==> config.mk <==
export PLATFORM = asap7
export DESIGN_NAME = ac97_cmd_arbiter
export DESIGN_NICKNAME = d
export VERILOG_FILES = /design/src/rtl/ac97_cmd_arbiter.sv
export SDC_FILE = /design/constraint.sdc
export NUM_CORES = 1
export LEC_CHECK = 0
export BUFFER_PORTS_ARGS = -buffer_cell BUFx2_ASAP7_75t_R
export CORE_MARGIN = 1
export CORE_UTILIZATION = 51
export CORNER = TC
export CTS_BUF_LIST = BUFx8_ASAP7_75t_R
export DETAILED_ROUTE_END_ITERATION = 6
export HOLD_SLACK_MARGIN = 6.0
export PLACE_DENSITY = 0.88
export SETUP_SLACK_MARGIN = 40.0
export SLEW_MARGIN = 15
export SYNTH_ARGS = -nofsm -noshare
export SYNTH_HDL_FRONTEND = slang
export SYNTH_SLANG_ARGS = --single-unit
==> constraint.sdc <==
# times in ps, capacitances in fF
create_clock -name clock -period 320 [get_ports clock]
set_input_delay 32 -clock clock [delete_from_list [all_inputs] [get_ports clock]]
set_output_delay 32 -clock clock [all_outputs]
set_load 5 [all_outputs]
==> src/rtl/ac97_cmd_arbiter.sv <==
// rtl/ac97_cmd_arbiter.sv - round-robin arbiter for the shared AC97 command slot
//
// Purpose: grants one of NUM_REQ requesters at a time, presents its latched
// address/data on the command slot for HOLD_FRAMES rising edges of the frame
// strobe, then acknowledges that requester with a one-cycle req_ack pulse.
//
// Optional feature: define AC97_CMD_TIMEOUT_EN to abort a command after
// TIMEOUT_CYCLES clocks without a ready edge (req_ack + req_err pulse together).
//
// Ports:
//   clock           system clock
//   reset_b         synchronous active-low reset
//   ready           frame strobe from the assembler (bit-clock domain)
//   req_valid       per-requester request
//   req_addr        packed 8-bit register addresses, requester i at [8i+7:8i]
//   req_data        packed 16-bit write data, requester i at [16i+15:16i]
//   req_ack         one-cycle completion pulse per requester
//   req_err         one-cycle abort flag alongside req_ack
//   command_address address to the assembler (8'h80 when idle)
//   command_data    data to the assembler
//   command_valid   command slot valid
//   busy            high while not idle
//   grant_idx       current or last granted requester

module ac97_cmd_arbiter #(
    parameter int NUM_REQ        = 3,
    parameter int HOLD_FRAMES    = 2,
    parameter int TIMEOUT_CYCLES = 1048575
) (
    input  logic                    clock,
    input  logic                    reset_b,
    input  logic                    ready,
    input  logic [NUM_REQ-1:0]      req_valid,
    input  logic [8*NUM_REQ-1:0]    req_addr,
    input  logic [16*NUM_REQ-1:0]   req_data,
    output logic [NUM_REQ-1:0]      req_ack,
    output logic                    req_err,
    output logic [7:0]              command_address,
    output logic [15:0]             command_data,
    output logic                    command_valid,
    output logic                    busy,
    output logic [2:0]              grant_idx
);

    typedef enum logic [1:0] {S_IDLE, S_ISSUE, S_DONE} state_t;

    state_t      r_state;
    state_t      w_next;

    logic        r_rdy_s1;
    logic        r_rdy_s2;
    logic        r_rdy_s3;
    logic [1:0]  r_fill;
    logic        w_ready_rise;

    logic [2:0]  r_ptr;
    logic [2:0]  r_grant;
    logic [7:0]  r_addr;
    logic [15:0] r_data;
    logic [3:0]  r_frame_cnt;

    logic        w_found;
    logic [2:0]  w_sel;
    logic [7:0]  w_sel_addr;
    logic [15:0] w_sel_data;
    logic        w_hold_done;
    logic        w_timeout_hit;
    int          v_best;
    int          v_dist;

    // The synchroniser flops come out of reset at 0, so the first real samples
    // need three clocks to reach the edge flop. r_fill suppresses edge
    // detection until then, so a ready already high at reset release is never
    // mistaken for a new frame.
    always_ff @(posedge clock) begin
        if (!reset_b) begin
            r_rdy_s1 <= 1'b0;
            r_rdy_s2 <= 1'b0;
            r_rdy_s3 <= 1'b0;
            r_fill   <= 2'd0;
        end else begin
            r_rdy_s1 <= ready;
            r_rdy_s2 <= r_rdy_s1;
            r_rdy_s3 <= r_rdy_s2;
            if (r_fill != 2'd3) begin
                r_fill <= r_fill + 2'd1;
            end
        end
    end

    assign w_ready_rise = r_rdy_s2 & ~r_rdy_s3 & (r_fill == 2'd3);

    // Round robin: choose the asserted requester closest to r_ptr, measured
    // as a forward distance modulo NUM_REQ.
    always_comb begin
        w_found = 1'b0;
        w_sel   = 3'd0;
        v_best  = NUM_REQ;
        v_dist  = 0;
        for (int j = 0; j < NUM_REQ; j++) begin
            v_dist = (j >= int'(r_ptr)) ? (j - int'(r_ptr)) : (j + NUM_REQ - int'(r_ptr));
            if (req_valid[j] && (v_dist < v_best)) begin
                v_best  = v_dist;
                w_sel   = 3'(j);
                w_found = 1'b1;
            end
        end
    end

    always_comb begin
        w_sel_addr = 8'h00;
        w_sel_data = 16'h0000;
        for (int k = 0; k < NUM_REQ; k++) begin
            if (w_sel == 3'(k)) begin
                w_sel_addr = req_addr[8*k +: 8];
                w_sel_data = req_data[16*k +: 16];
            end
        end
    end

    assign w_hold_done = w_ready_rise && (r_frame_cnt == 4'(HOLD_FRAMES - 1));

`ifdef AC97_CMD_TIMEOUT_EN
    logic [19:0] r_to_cnt;
    logic        r_timed_out;

    // Counts ISSUE cycles since the last frame edge; any edge restarts it.
    assign w_timeout_hit = !w_ready_rise && (r_to_cnt == 20'(TIMEOUT_CYCLES - 1));

    always_ff @(posedge clock) begin
        if (!reset_b) begin
            r_to_cnt    <= 20'd0;
            r_timed_out <= 1'b0;
        end else if (r_state == S_ISSUE) begin
            r_to_cnt    <= w_ready_rise ? 20'd0 : r_to_cnt + 20'd1;
            r_timed_out <= w_timeout_hit;
        end else begin
            r_to_cnt <= 20'd0;
        end
    end

    assign req_err = (r_state == S_DONE) && r_timed_out;
`else
    assign w_timeout_hit = 1'b0;
    assign req_err       = 1'b0;
`endif

    // State register
    always_ff @(posedge clock) begin
        if (!reset_b) begin
            r_state <= S_IDLE;
        end else begin
            r_state <= w_next;
        end
    end

    // Next-state logic
    always_comb begin
        w_next = r_state;
        case (r_state)
            S_IDLE:  if (w_found) w_next = S_ISSUE;
            S_ISSUE: if (w_hold_done || w_timeout_hit) w_next = S_DONE;
            S_DONE:  w_next = S_IDLE;
            default: w_next = S_IDLE;
        endcase
    end

    // Grant bookkeeping and frame counting
    always_ff @(posedge clock) begin
        if (!reset_b) begin
            r_ptr       <= 3'd0;
            r_grant     <= 3'd0;
            r_addr      <= 8'h80;
            r_data      <= 16'h0000;
            r_frame_cnt <= 4'd0;
        end else begin
            case (r_state)
                S_IDLE: begin
                    if (w_found) begin
                        r_grant <= w_sel;
                        r_addr  <= w_sel_addr;
                        r_data  <= w_sel_data;
                        r_ptr   <= (w_sel == 3'(NUM_REQ - 1)) ? 3'd0 : w_sel + 3'd1;
                    end
                end
                S_ISSUE: begin
                    if (w_ready_rise) begin
                        r_frame_cnt <= r_frame_cnt + 4'd1;
                    end
                end
                default: r_frame_cnt <= 4'd0;
            endcase
        end
    end

    // Output logic
    always_comb begin
        command_valid   = 1'b0;
        command_address = 8'h80;
        command_data    = 16'h0000;
        busy            = (r_state != S_IDLE);
        grant_idx       = r_grant;
        if (r_state == S_ISSUE) begin
            command_valid   = 1'b1;
            command_address = r_addr;
            command_data    = r_data;
        end
        for (int k = 0; k < NUM_REQ; k++) begin
            req_ack[k] = (r_state == S_DONE) && (r_grant == 3'(k));
        end
    end

endmodule
==> out/summary.txt, run 1 <==
largest net degree at the start of global routing - 27
Pleak - 35.4 nW
register area share after synthesis - 0.326
DR vias/cell - 7.13
Cells after DPL - 401
Fin Clk Skew - 1.85 ps
Syn-to-layout area delta - 28.3%
clock insertion delay at the later pin of the skew report - 47 ps
top-area cell type share of the netlist area - 0.326
maxcap violations - 0
Die Wd - 10.2 um
Layout Nets - 431
CP bufs+invs - 4
dpl hpwl - 632 um
Ys Warns - 1
hold path cells - 3
final std cells w/o fill - 412
total CTS buffers - 5
Period Utilization, post-route - 0.848
row count - 29
CTS H-Tree Depth - 2
Main synth FF type - DFFHQNx1
Remaining Overflow, GRT - 0
first-pass GRT wire length - 1290 um
crit path time final - 271 ps
Die ar. - 103 um2
core area - 63.4 um2
post-synth top area cell - DFFHQNx1
DRT iter0 DRCs - 85
final core utilization - 0.687
max incr delay on CP - 59 ps
reg-to-reg startpoint - r_state[1]$_SDFFE_PN0P_
DR vias - 2937
Reg2Reg Setup Slack - 60 ps
# diodes - 0
status - finished clean
routed len/inst - 1.96 um
boundary pin count - 111
Power Density - 9390 nW/um2
Netlist cell types - 33
Slew Limit Fails - 0
crit-path cells - INVx1 -> NAND2x1 -> BUFx6f -> INVx1 -> NAND2x1 -> BUFx2
syn avg cell area - 0.134 um2
RR Endpoint - r_ptr[0]$_SDFFE_PN0P_
Worst EP required - 288 ps
top-count cell post-synth - DFFHQNx1
clock sinks - 38
VDD IR max - 3.05 mV
post-synthesis async set-or-reset flop share - 0
top post-synthesis cells by count - DFFHQNx1 (38), NOR2x1 (25), AOI21x1 (17), OA21x2 (17)
largest cells by area after synthesis - DFFHQNx1 (33%), OA31x2 (9.0%), NOR2x1 (6.4%)
pre-CTS WS - 51.2 ps
fraction of layout cells with a size suffix above 1 - 0.525
cell family with most CP delay - buffers and inverters
filler cell count - 344
setup violators final - 0
synthesized area - 34.0 um2
highest-delay cell along the critical path - DFFHQNx2
vias in the first global route - 2931
worst slew pin tran - 79.8 ps
Setup TNS - 0 ps
Placer Congestion - 0.567
Rel. slew slack - 0.751
initial core utilization - 0.535
drc violations - 0
TritonCTS clock tree - done
worst reg-to-reg path cell count - 6
Die Ht - 10.2 um
Clock transition at path regs - 15 ps
fmax - 3680 MHz
Crit. End Element - output pin
Root Buffer - BUFx8
CP Launch Type - flop
IO buf count - 108
hold path start - ready
Pre-antenna DRT Iters - 4
Routed Antenna Nets - 0
crit path kind - reg2out
WP data arrival - 239 ps
deepest clock path buffer count - 2
number of synthesized register bits - 38
worst hold path class - in2reg
Fin. Hold Viols - 0
setup ws final - 48.5 ps
hold slack - 22.3 ps
Final Routed Wirelength - 806 um
RSZ-0062 raised after global routing - false
synthesized instance count - 253
WHS Endpoint - r_rdy_s1$_SDFF_PN0_
GRT Overall Usage - 0.0986
worst-path fanout max - 16
==> power breakdown <==
group          leakage [nW]  switching [mW]  internal [mW]
clock                  1.51          0.0467         0.0649
combinational          25.2          0.0653         0.0614
sequential             8.68          0.0122          0.159
==> stage by stage <==
step,cell area (um2),power (mW)
2_1_floorplan,34.0,0.273
3_3_place_gp,42.1,0.298
3_5_place_dp,42.1,0.300
4_1_cts,43.5,0.410
5_1_grt,43.6,0.419
6_report,43.6,0.409
==> how the worst max path moves through the flow <==
stage	start	end	slack, ps	depth (start not counted)
finish	r_state[0]$_SDFFE_PN0P_	command_address[7]	49	6
global route	r_state[0]$_SDFFE_PN0P_	command_address[7]	42	6
CTS	r_state[0]$_SDFFE_PN0P_	command_address[7]	45	6
detailed placement	r_state[0]$_SDFFE_PN0P_	command_address[7]	51	6
global placement	r_state[0]$_SDFFE_PN0P_	command_address[7]	58	6
floorplan	grant_idx[0]$_SDFFE_PN0P_	r_addr[3]$_SDFFE_PN0P_	69	6
==> worst register-to-register path, delay by kind of cell, from the launching register on <==
family / cells / stage delay (ps)
AND/OR/NAND/NOR: 2 / 49
buffers and inverters: 2 / 66
flip-flops: 1 / 60
AO/OA/AOI/OAI: 2 / 81
==> routing by layer <==
metal	up-vias	track usage	wire, um	share of wire
M3	234	0.191	370	0.46
M4	87	0.0355	88	0.11
M2	1486	0.195	259	0.32
M5	0	0.0634	88	0.11
M7	-	0	0	0
M1	1130	-	-	-
M6	0	0	0	0
==> repair_timing <==
item / in CTS / in global routing
hold endpoints to repair: 1 / 0
setup endpoints to repair: 25 / 1
resized for setup: 4 / 1
setup buffers: 2 / 0
hold buffers: 1 / 0
==> cell usage in the layout (no fill, tap or decap) <==
| cell type | Yosys | final |
|---|---|---|
| BUFx2 | 15 | 109 |
| DFFHQNx1 | 38 | 36 |
| NOR2x1 | 25 | 25 |
| AOI21x1 | 17 | 17 |
| OA21x2 | 17 | 17 |
| AO32x1 | 15 | 15 |
| AO21x1 | 15 | 14 |
| OA31x2 | 14 | 14 |
| INVx1 | 12 | 13 |
| NAND2x1 | 13 | 13 |
| AND3x1 | 12 | 12 |
| OA211x2 | 11 | 11 |
| AO221x1 | 10 | 10 |
| BUFx3 | 9 | 7 |
| BUFx8 | 0 | 6 |
| AND4x1 | 4 | 4 |
| AND4x2 | 3 | 3 |
| OR3x1 | 3 | 3 |
| BUFx6f | 3 | 3 |
| AND2x2 | 2 | 2 |
| INVx2 | 1 | 2 |
| XOR2x2 | 2 | 2 |
| TIELOx1 | 1 | 2 |
| DFFHQNx2 | 0 | 2 |
| INVx5 | 1 | 1 |
| NAND2x2 | 1 | 1 |
| OR4x1 | 1 | 1 |
| AO22x2 | 1 | 1 |
| AND2x4 | 1 | 1 |
| NOR2x2 | 1 | 1 |
| AOI221x1 | 1 | 1 |
| AO21x2 | 0 | 1 |
| OA22x2 | 1 | 1 |
| OR2x2 | 1 | 1 |
| OR5x1 | 1 | 1 |
| OAI21x1 | 1 | 1 |
==> final cells by class <==
| class | count | area [um2] | area share |
|---|---|---|---|
| clock inverter | 2 | 0.102 | 0.00234 |
| timing repair buffer | 119 | 9.00 | 0.206 |
| sequential | 38 | 11.1 | 0.255 |
| multi-input combinational | 173 | 19.8 | 0.455 |
| tie | 2 | 0.0875 | 0.00201 |
| clock buffer | 6 | 1.05 | 0.0241 |
| inverter | 14 | 0.685 | 0.0157 |
| tap | 58 | 1.69 | 0.0388 |
==> sequential cells by signal (all words and copies together) (netlist names) <==
signal,flops
grant_idx,2
r_addr,8
r_data,16
r_fill,2
r_frame_cnt,4
r_ptr,1
r_rdy_s1,1
r_rdy_s2,1
r_rdy_s3,1
r_state,2
==> cell families after synthesis <==
group	after synthesis	synth area share
buffers and inverters	41	0.0884
XOR/XNOR	2	0.00945
AO/OA/AOI/OAI	103	0.389
flip-flops	38	0.326
AND/OR/NAND/NOR	68	0.186
other	1	0.00129
(Power assumes the default switching activity.)
==> run 2, diff against run 1 <==
Clock period 320 ps to 270 ps, I/O delays scaled along.
==> out/summary.txt, run 2 (synthesis results as in run 1) <==
DRT iter0 DRCs - 61 (was 85)
largest net degree at the start of global routing - 32 (was 27)
fmax - 4170 MHz
Final Routed Wirelength - 865 um (was 806 um)
maxcap violations - 0 (unchanged)
crit path kind - reg2out (unchanged)
cell family with most CP delay - buffers and inverters (unchanged)
VDD IR max - 3.11 mV (was 3.05 mV)
Fin. Hold Viols - 0 (unchanged)
most frequent cells in the layout - BUFx2 (82), DFFHQNx1 (36), BUFx3 (36) (was BUFx2 (109), DFFHQNx1 (36), NOR2x1 (25))
Setup TNS - 0 ps (unchanged)
setup violators final - 0 (unchanged)
biggest registers after layout - r_data (16), r_addr (8), r_frame_cnt (4) (unchanged)
pre-CTS WS - 20.2 ps (was 51.2 ps)
max FFs per register - 16 (unchanged)
Fin Clk Skew - 2.06 ps (was 1.85 ps)
Period Utilization, post-route - 0.887
Rel. slew slack - 0.778 (was 0.751)
Power Density - 10900 nW/um2 (was 9390 nW/um2)
initial core utilization - 0.535 (unchanged)
CP bufs+invs - 3 (was 4)
crit path time final - 240 ps
Clock transition at path regs - 15 ps (about the same)
dpl hpwl - 644 um (was 632 um)
IO buf count - 108 (unchanged)
hold slack - 9.36 ps (was 22.3 ps)
Biggest register - r_data (unchanged)
status - finished clean (unchanged)
GRT Overall Usage - 0.0989 (was 0.0986)
TritonCTS clock tree - done (unchanged)
drc violations - 0 (unchanged)
Pleak - 42.4 nW (was 35.4 nW)
RSZ-0062 raised after global routing - true (was false)
filler cell count - 285 (was 344)
WP data arrival - 213 ps (was 239 ps)
clock sinks - 38 (unchanged)
Worst EP required - 243 ps (was 288 ps)
crit-path cells - INVx2 -> NAND2x2 -> BUFx6f -> NOR2x1 -> BUFx3 (was INVx1 -> NAND2x1 -> BUFx6f -> INVx1 -> NAND2x1 -> BUFx2)
Remaining Overflow, GRT - 0 (unchanged)
row count - 29 (unchanged)
Die Wd - 10.2 um (unchanged)
deepest clock path buffer count - 2 (unchanged)
Crit. End Element - output pin (unchanged)
Register Area - 11.1 um2 (unchanged)
Die Ht - 10.2 um (unchanged)
DR vias - 2995 (was 2937)
vias in the first global route - 2909 (was 2931)
Placer Congestion - 0.560 (was 0.567)
worst-path fanout max - 8 (was 16)
fraction of layout cells with a size suffix above 1 - 0.577 (was 0.525)
area of the multi-input gates - 20.5 um2 (was 19.8 um2)
first-pass GRT wire length - 1280 um (was 1290 um)
max incr delay on CP - 60 ps (was 59 ps)
Syn-to-layout area delta - 38.2% (was 28.3%)
Routed Antenna Nets - 0 (unchanged)
clock insertion delay at the later pin of the skew report - 48 ps (was 47 ps)
DR vias/cell - 7.01 (was 7.13)
boundary pin count - 111 (unchanged)
total CTS buffers - 5 (unchanged)
CP Launch Type - flop (unchanged)
# diodes - 0 (unchanged)
core area - 63.4 um2 (unchanged)
CTS H-Tree Depth - 2 (unchanged)
Slew Limit Fails - 0 (unchanged)
most common cell after layout, fill and taps aside - BUFx2 (unchanged)
final std cells w/o fill - 427 (was 412)
Root Buffer - BUFx8 (unchanged)
routed len/inst - 2.03 um (was 1.96 um)
Pre-antenna DRT Iters - 4 (unchanged)
highest-delay cell along the critical path - DFFHQNx2 (unchanged)
worst hold path class - in2reg (unchanged)
Layout Nets - 447 (was 431)
setup ws final - 30.4 ps (was 48.5 ps)
Die ar. - 103 um2 (unchanged)
Cells after DPL - 404 (was 401)
worst slew pin tran - 71.2 ps (was 79.8 ps)
==> run 2: stage by stage <==
stage | power, mW | utilization | area [um2]
6_report | 0.509 | 0.740 | 46.9
5_1_grt | 0.521 | 0.740 | 46.9
4_1_cts | 0.495 | 0.710 | 45.1
3_5_place_dp | 0.357 | 0.668 | 42.4
3_3_place_gp | 0.355 | 0.668 | 42.4
2_1_floorplan | 0.324 | - | 34.1
==> run 2: worst paths after layout <==
check	start	to	slack, ps	cells past startpoint
max reg2reg	grant_idx[0]$_SDFFE_PN0P_	r_addr[3]$_SDFFE_PN0P_	31	6
min	reset_b	r_state[0]$_SDFFE_PN0P_	9	3
max	r_state[0]$_SDFFE_PN0P_	command_address[0]	30	5
min reg2reg	r_rdy_s1$_SDFF_PN0_	r_rdy_s2$_SDFF_PN0_	53	1
==> run 2: routing by layer <==
layer  share of wire  global-route usage  wire length (um)
M3              0.47               0.184               405
M6                 0                   0                 0
M2              0.31               0.199               272
M5              0.12              0.0722               101
M4             0.099              0.0342                86
M7                 0                   0                 0
==> run 2: area by class of cell <==
type,instances,area share
sequential,38,0.237
clock inverter,1,0.00155
multi-input combinational,174,0.437
timing repair buffer,134,0.249
tie,2,0.00186
clock buffer,6,0.0224
inverter,14,0.0152
tap,58,0.0360
==> run 2: worst reg2reg max path, stage delays in order (launching register included) <==
cell and delay, ps:
DFFHQNx2 74, INVx5 18, AO21x1 23, AOI221x1 23, BUFx3 33, AO32x1 38, OA31x2 26
==> run 2: report_power, final <==
group          switching (mW)  internal, mW  leakage, nW
clock network          0.0565        0.0769         1.51
logic                  0.0844        0.0885         32.2
registers              0.0148         0.188         8.68
total                   0.156         0.354         42.4
==> run 2: timing repair <==
item                                   CTS  global route
pin swaps                                5             7
hold buffers                             1             0
setup endpoints to repair               53            54
gates cloned                             1             1
setup buffers                            5             8
endpoints found under the hold margin    1             0
gates resized for setup                 44            26
==> run 3, diff against run 2 <==
Settings changed: CORE_ASPECT_RATIO from default to 1.5.
==> out/summary.txt, run 3 (synthesis results as in run 1) <==
most frequent cells in the layout - BUFx2 (104), DFFHQNx1 (37), NOR2x1 (25) (was BUFx2 (82), DFFHQNx1 (36), BUFx3 (36))
IO buf count - 108 (unchanged)
clock insertion delay at the later pin of the skew report - 47 ps (was 48 ps)
Non-Filler Cell Area, Final - 45.8 um2 (was 46.9 um2)
M2 WL - 264 um (was 272 um)
clock sinks - 38 (unchanged)
TritonCTS clock tree - done (unchanged)
most common cell after layout, fill and taps aside - BUFx2 (unchanged)
GRT Overall Usage - 0.100 (was 0.0989)
Placer Congestion - 0.556 (was 0.560)
worst-path fanout max - 5 (was 8)
deepest clock path buffer count - 2 (unchanged)
max incr delay on CP - 73 ps (was 60 ps)
Syn-to-layout area delta - 34.8% (was 38.2%)
Pleak - 38.7 nW (was 42.4 nW)
max FFs per register - 16 (unchanged)
largest net degree at the start of global routing - 27 (was 32)
dpl cell area - 43.1 um2 (was 42.4 um2)
Fin. Hold Viols - 0 (unchanged)
Crit. End Element - flop (was output pin)
worst slew pin tran - 64.5 ps (was 71.2 ps)
WP data arrival - 291 ps (was 213 ps)
Fin Clk Skew - 1.77 ps (was 2.06 ps)
Die ar. - 104 um2 (was 103 um2)
initial core utilization - 0.530 (was 0.535)
M3 WL post-DR - 432 um (was 405 um)
row count - 36 (was 29)
Power Density - 10700 nW/um2 (was 10900 nW/um2)
Slew Limit Fails - 0 (unchanged)
most frequent CP cell - BUFx6f
crit path kind - reg2reg (was reg2out)
core area - 64.0 um2 (was 63.4 um2)
CTS H-Tree Depth - 2 (unchanged)
DR WL M4 - 83 um (was 86 um)
maxcap violations - 0 (unchanged)
boundary pin count - 111 (unchanged)
vias in the first global route - 3029 (was 2909)
Final Routed Wirelength - 864 um (was 865 um)
total CTS buffers - 5 (unchanged)
VDD IR max - 3.22 mV (was 3.11 mV)
CP Launch Type - flop (unchanged)
Worst EP required - 313 ps (was 243 ps)
setup violators final - 0 (unchanged)
DRT iter0 DRCs - 140 (was 61)
Pre-antenna DRT Iters - 4 (unchanged)
routed len/inst - 1.95 um (was 2.03 um)
RSZ-0062 raised after global routing - true (unchanged)
DR vias - 3015 (was 2995)
worst hold path class - in2reg (unchanged)
Routed Antenna Nets - 0 (unchanged)
drc violations - 0 (unchanged)
crit-path cells - BUFx6f -> OR3x2 -> BUFx6f -> AND3x1 -> AO221x1 -> OA211x2 (was INVx2 -> NAND2x2 -> BUFx6f -> NOR2x1 -> BUFx3)
dpl hpwl - 655 um (was 644 um)
fmax - 4020 MHz (was 4170 MHz)
Period Utilization, post-route - 0.922 (was 0.887)
filler cell count - 313 (was 285)
Die Ht - 12.0 um (was 10.2 um)
Clock transition at path regs - 15 ps (about the same)
Setup TNS - 0 ps (unchanged)
# diodes - 0 (unchanged)
Die Wd - 8.66 um (was 10.2 um)
Rel. slew slack - 0.798 (was 0.778)
fraction of layout cells with a size suffix above 1 - 0.549 (was 0.577)
first-pass GRT wire length - 1350 um (was 1280 um)
Biggest register - r_data (unchanged)
Layout Nets - 447 (unchanged)
highest-delay cell along the critical path - DFFHQNx2 (unchanged)
biggest registers after layout - r_data (16), r_addr (8), r_frame_cnt (4) (unchanged)
DR vias/cell - 6.82 (was 7.01)
crit path time final - 249 ps (was 240 ps)
status - finished clean (unchanged)
Root Buffer - BUFx8 (unchanged)
Remaining Overflow, GRT - 0 (unchanged)
==> run 3: cell types whose count changed in the layout (fill, tap and decap cells not counted), moves of 3 or more <==
| cell | change |
|---|---|
| NOR2x1 | +6 |
| BUFx6f | -5 |
| INVx1 | +3 |
| BUFx2 | +22 |
| NOR2x2 | -6 |
| BUFx3 | -15 |
==> run 3: area by class of cell <==
cell class	count	area (um2)	area share
tie cells	2	0.0875	0.00191
clock inverters	3	0.160	0.00350
multi-input cells	173	19.9	0.435
repair buffers	135	10.8	0.237
inverters	14	0.685	0.0150
well taps	72	2.10	0.0459
clock buffers	5	0.875	0.0191
flip-flops and latches	38	11.1	0.242
==> run 3: stage by stage <==
stage	util	worst slack (ps)	power (mW)	std cells	hold WS, ps
floorplan	-	30.0	0.324	254	34.0
global placement	0.673	25.2	0.357	421	49.8
detailed placement	0.673	23.9	0.359	421	50.4
CTS	0.711	23.8	0.486	440	17.4
global route	0.715	17.2	0.499	442	16.4
finish	0.715	21.1	0.488	442	17.1
==> run 3: repair_timing <==
item / in CTS / in global routing
endpoints found under the setup margin: 53 / 55
endpoints found under the hold margin: 1 / 0
gates resized for setup: 13 / 3
setup buffers: 9 / 1
hold buffers: 1 / 0
pin swaps: 9 / 4
gates cloned: 1 / 1
==> run 3: layer usage <==
metal	global-route usage	part of all wire
M6	0	0
M4	0.0312	0.096
M7	0	0
M2	0.182	0.31
M5	0.0643	0.097
M3	0.212	0.50
==> run 3: critical path: cells and delay by family (launching register included) <==
family,cells,cell delay [ps]
DFF,1,73
AOI/OAI and AO/OA,2,63
and+or+nand+nor,2,58
buffers and inverters,2,49
==> run 3: power by group <==
group / leakage [nW] / internal (mW) / total (mW) / switching (mW)
clock network: 1.32 / 0.0656 / 0.123 / 0.0576
registers: 8.63 / 0.188 / 0.202 / 0.0135
logic: 28.7 / 0.0814 / 0.163 / 0.0813
total: 38.7 / 0.335 / 0.488 / 0.152
==> run 3: worst paths after layout <==
check	from	end	slack (ps)	cells past startpoint
max reg2reg	grant_idx[0]$_SDFFE_PN0P_	r_data[10]$_SDFFE_PN0P_	21	6
max	grant_idx[0]$_SDFFE_PN0P_	r_data[10]$_SDFFE_PN0P_	21	6
min	ready	r_rdy_s1$_SDFF_PN0_	17	3
min reg2reg	r_rdy_s1$_SDFF_PN0_	r_rdy_s2$_SDFF_PN0_	50	1
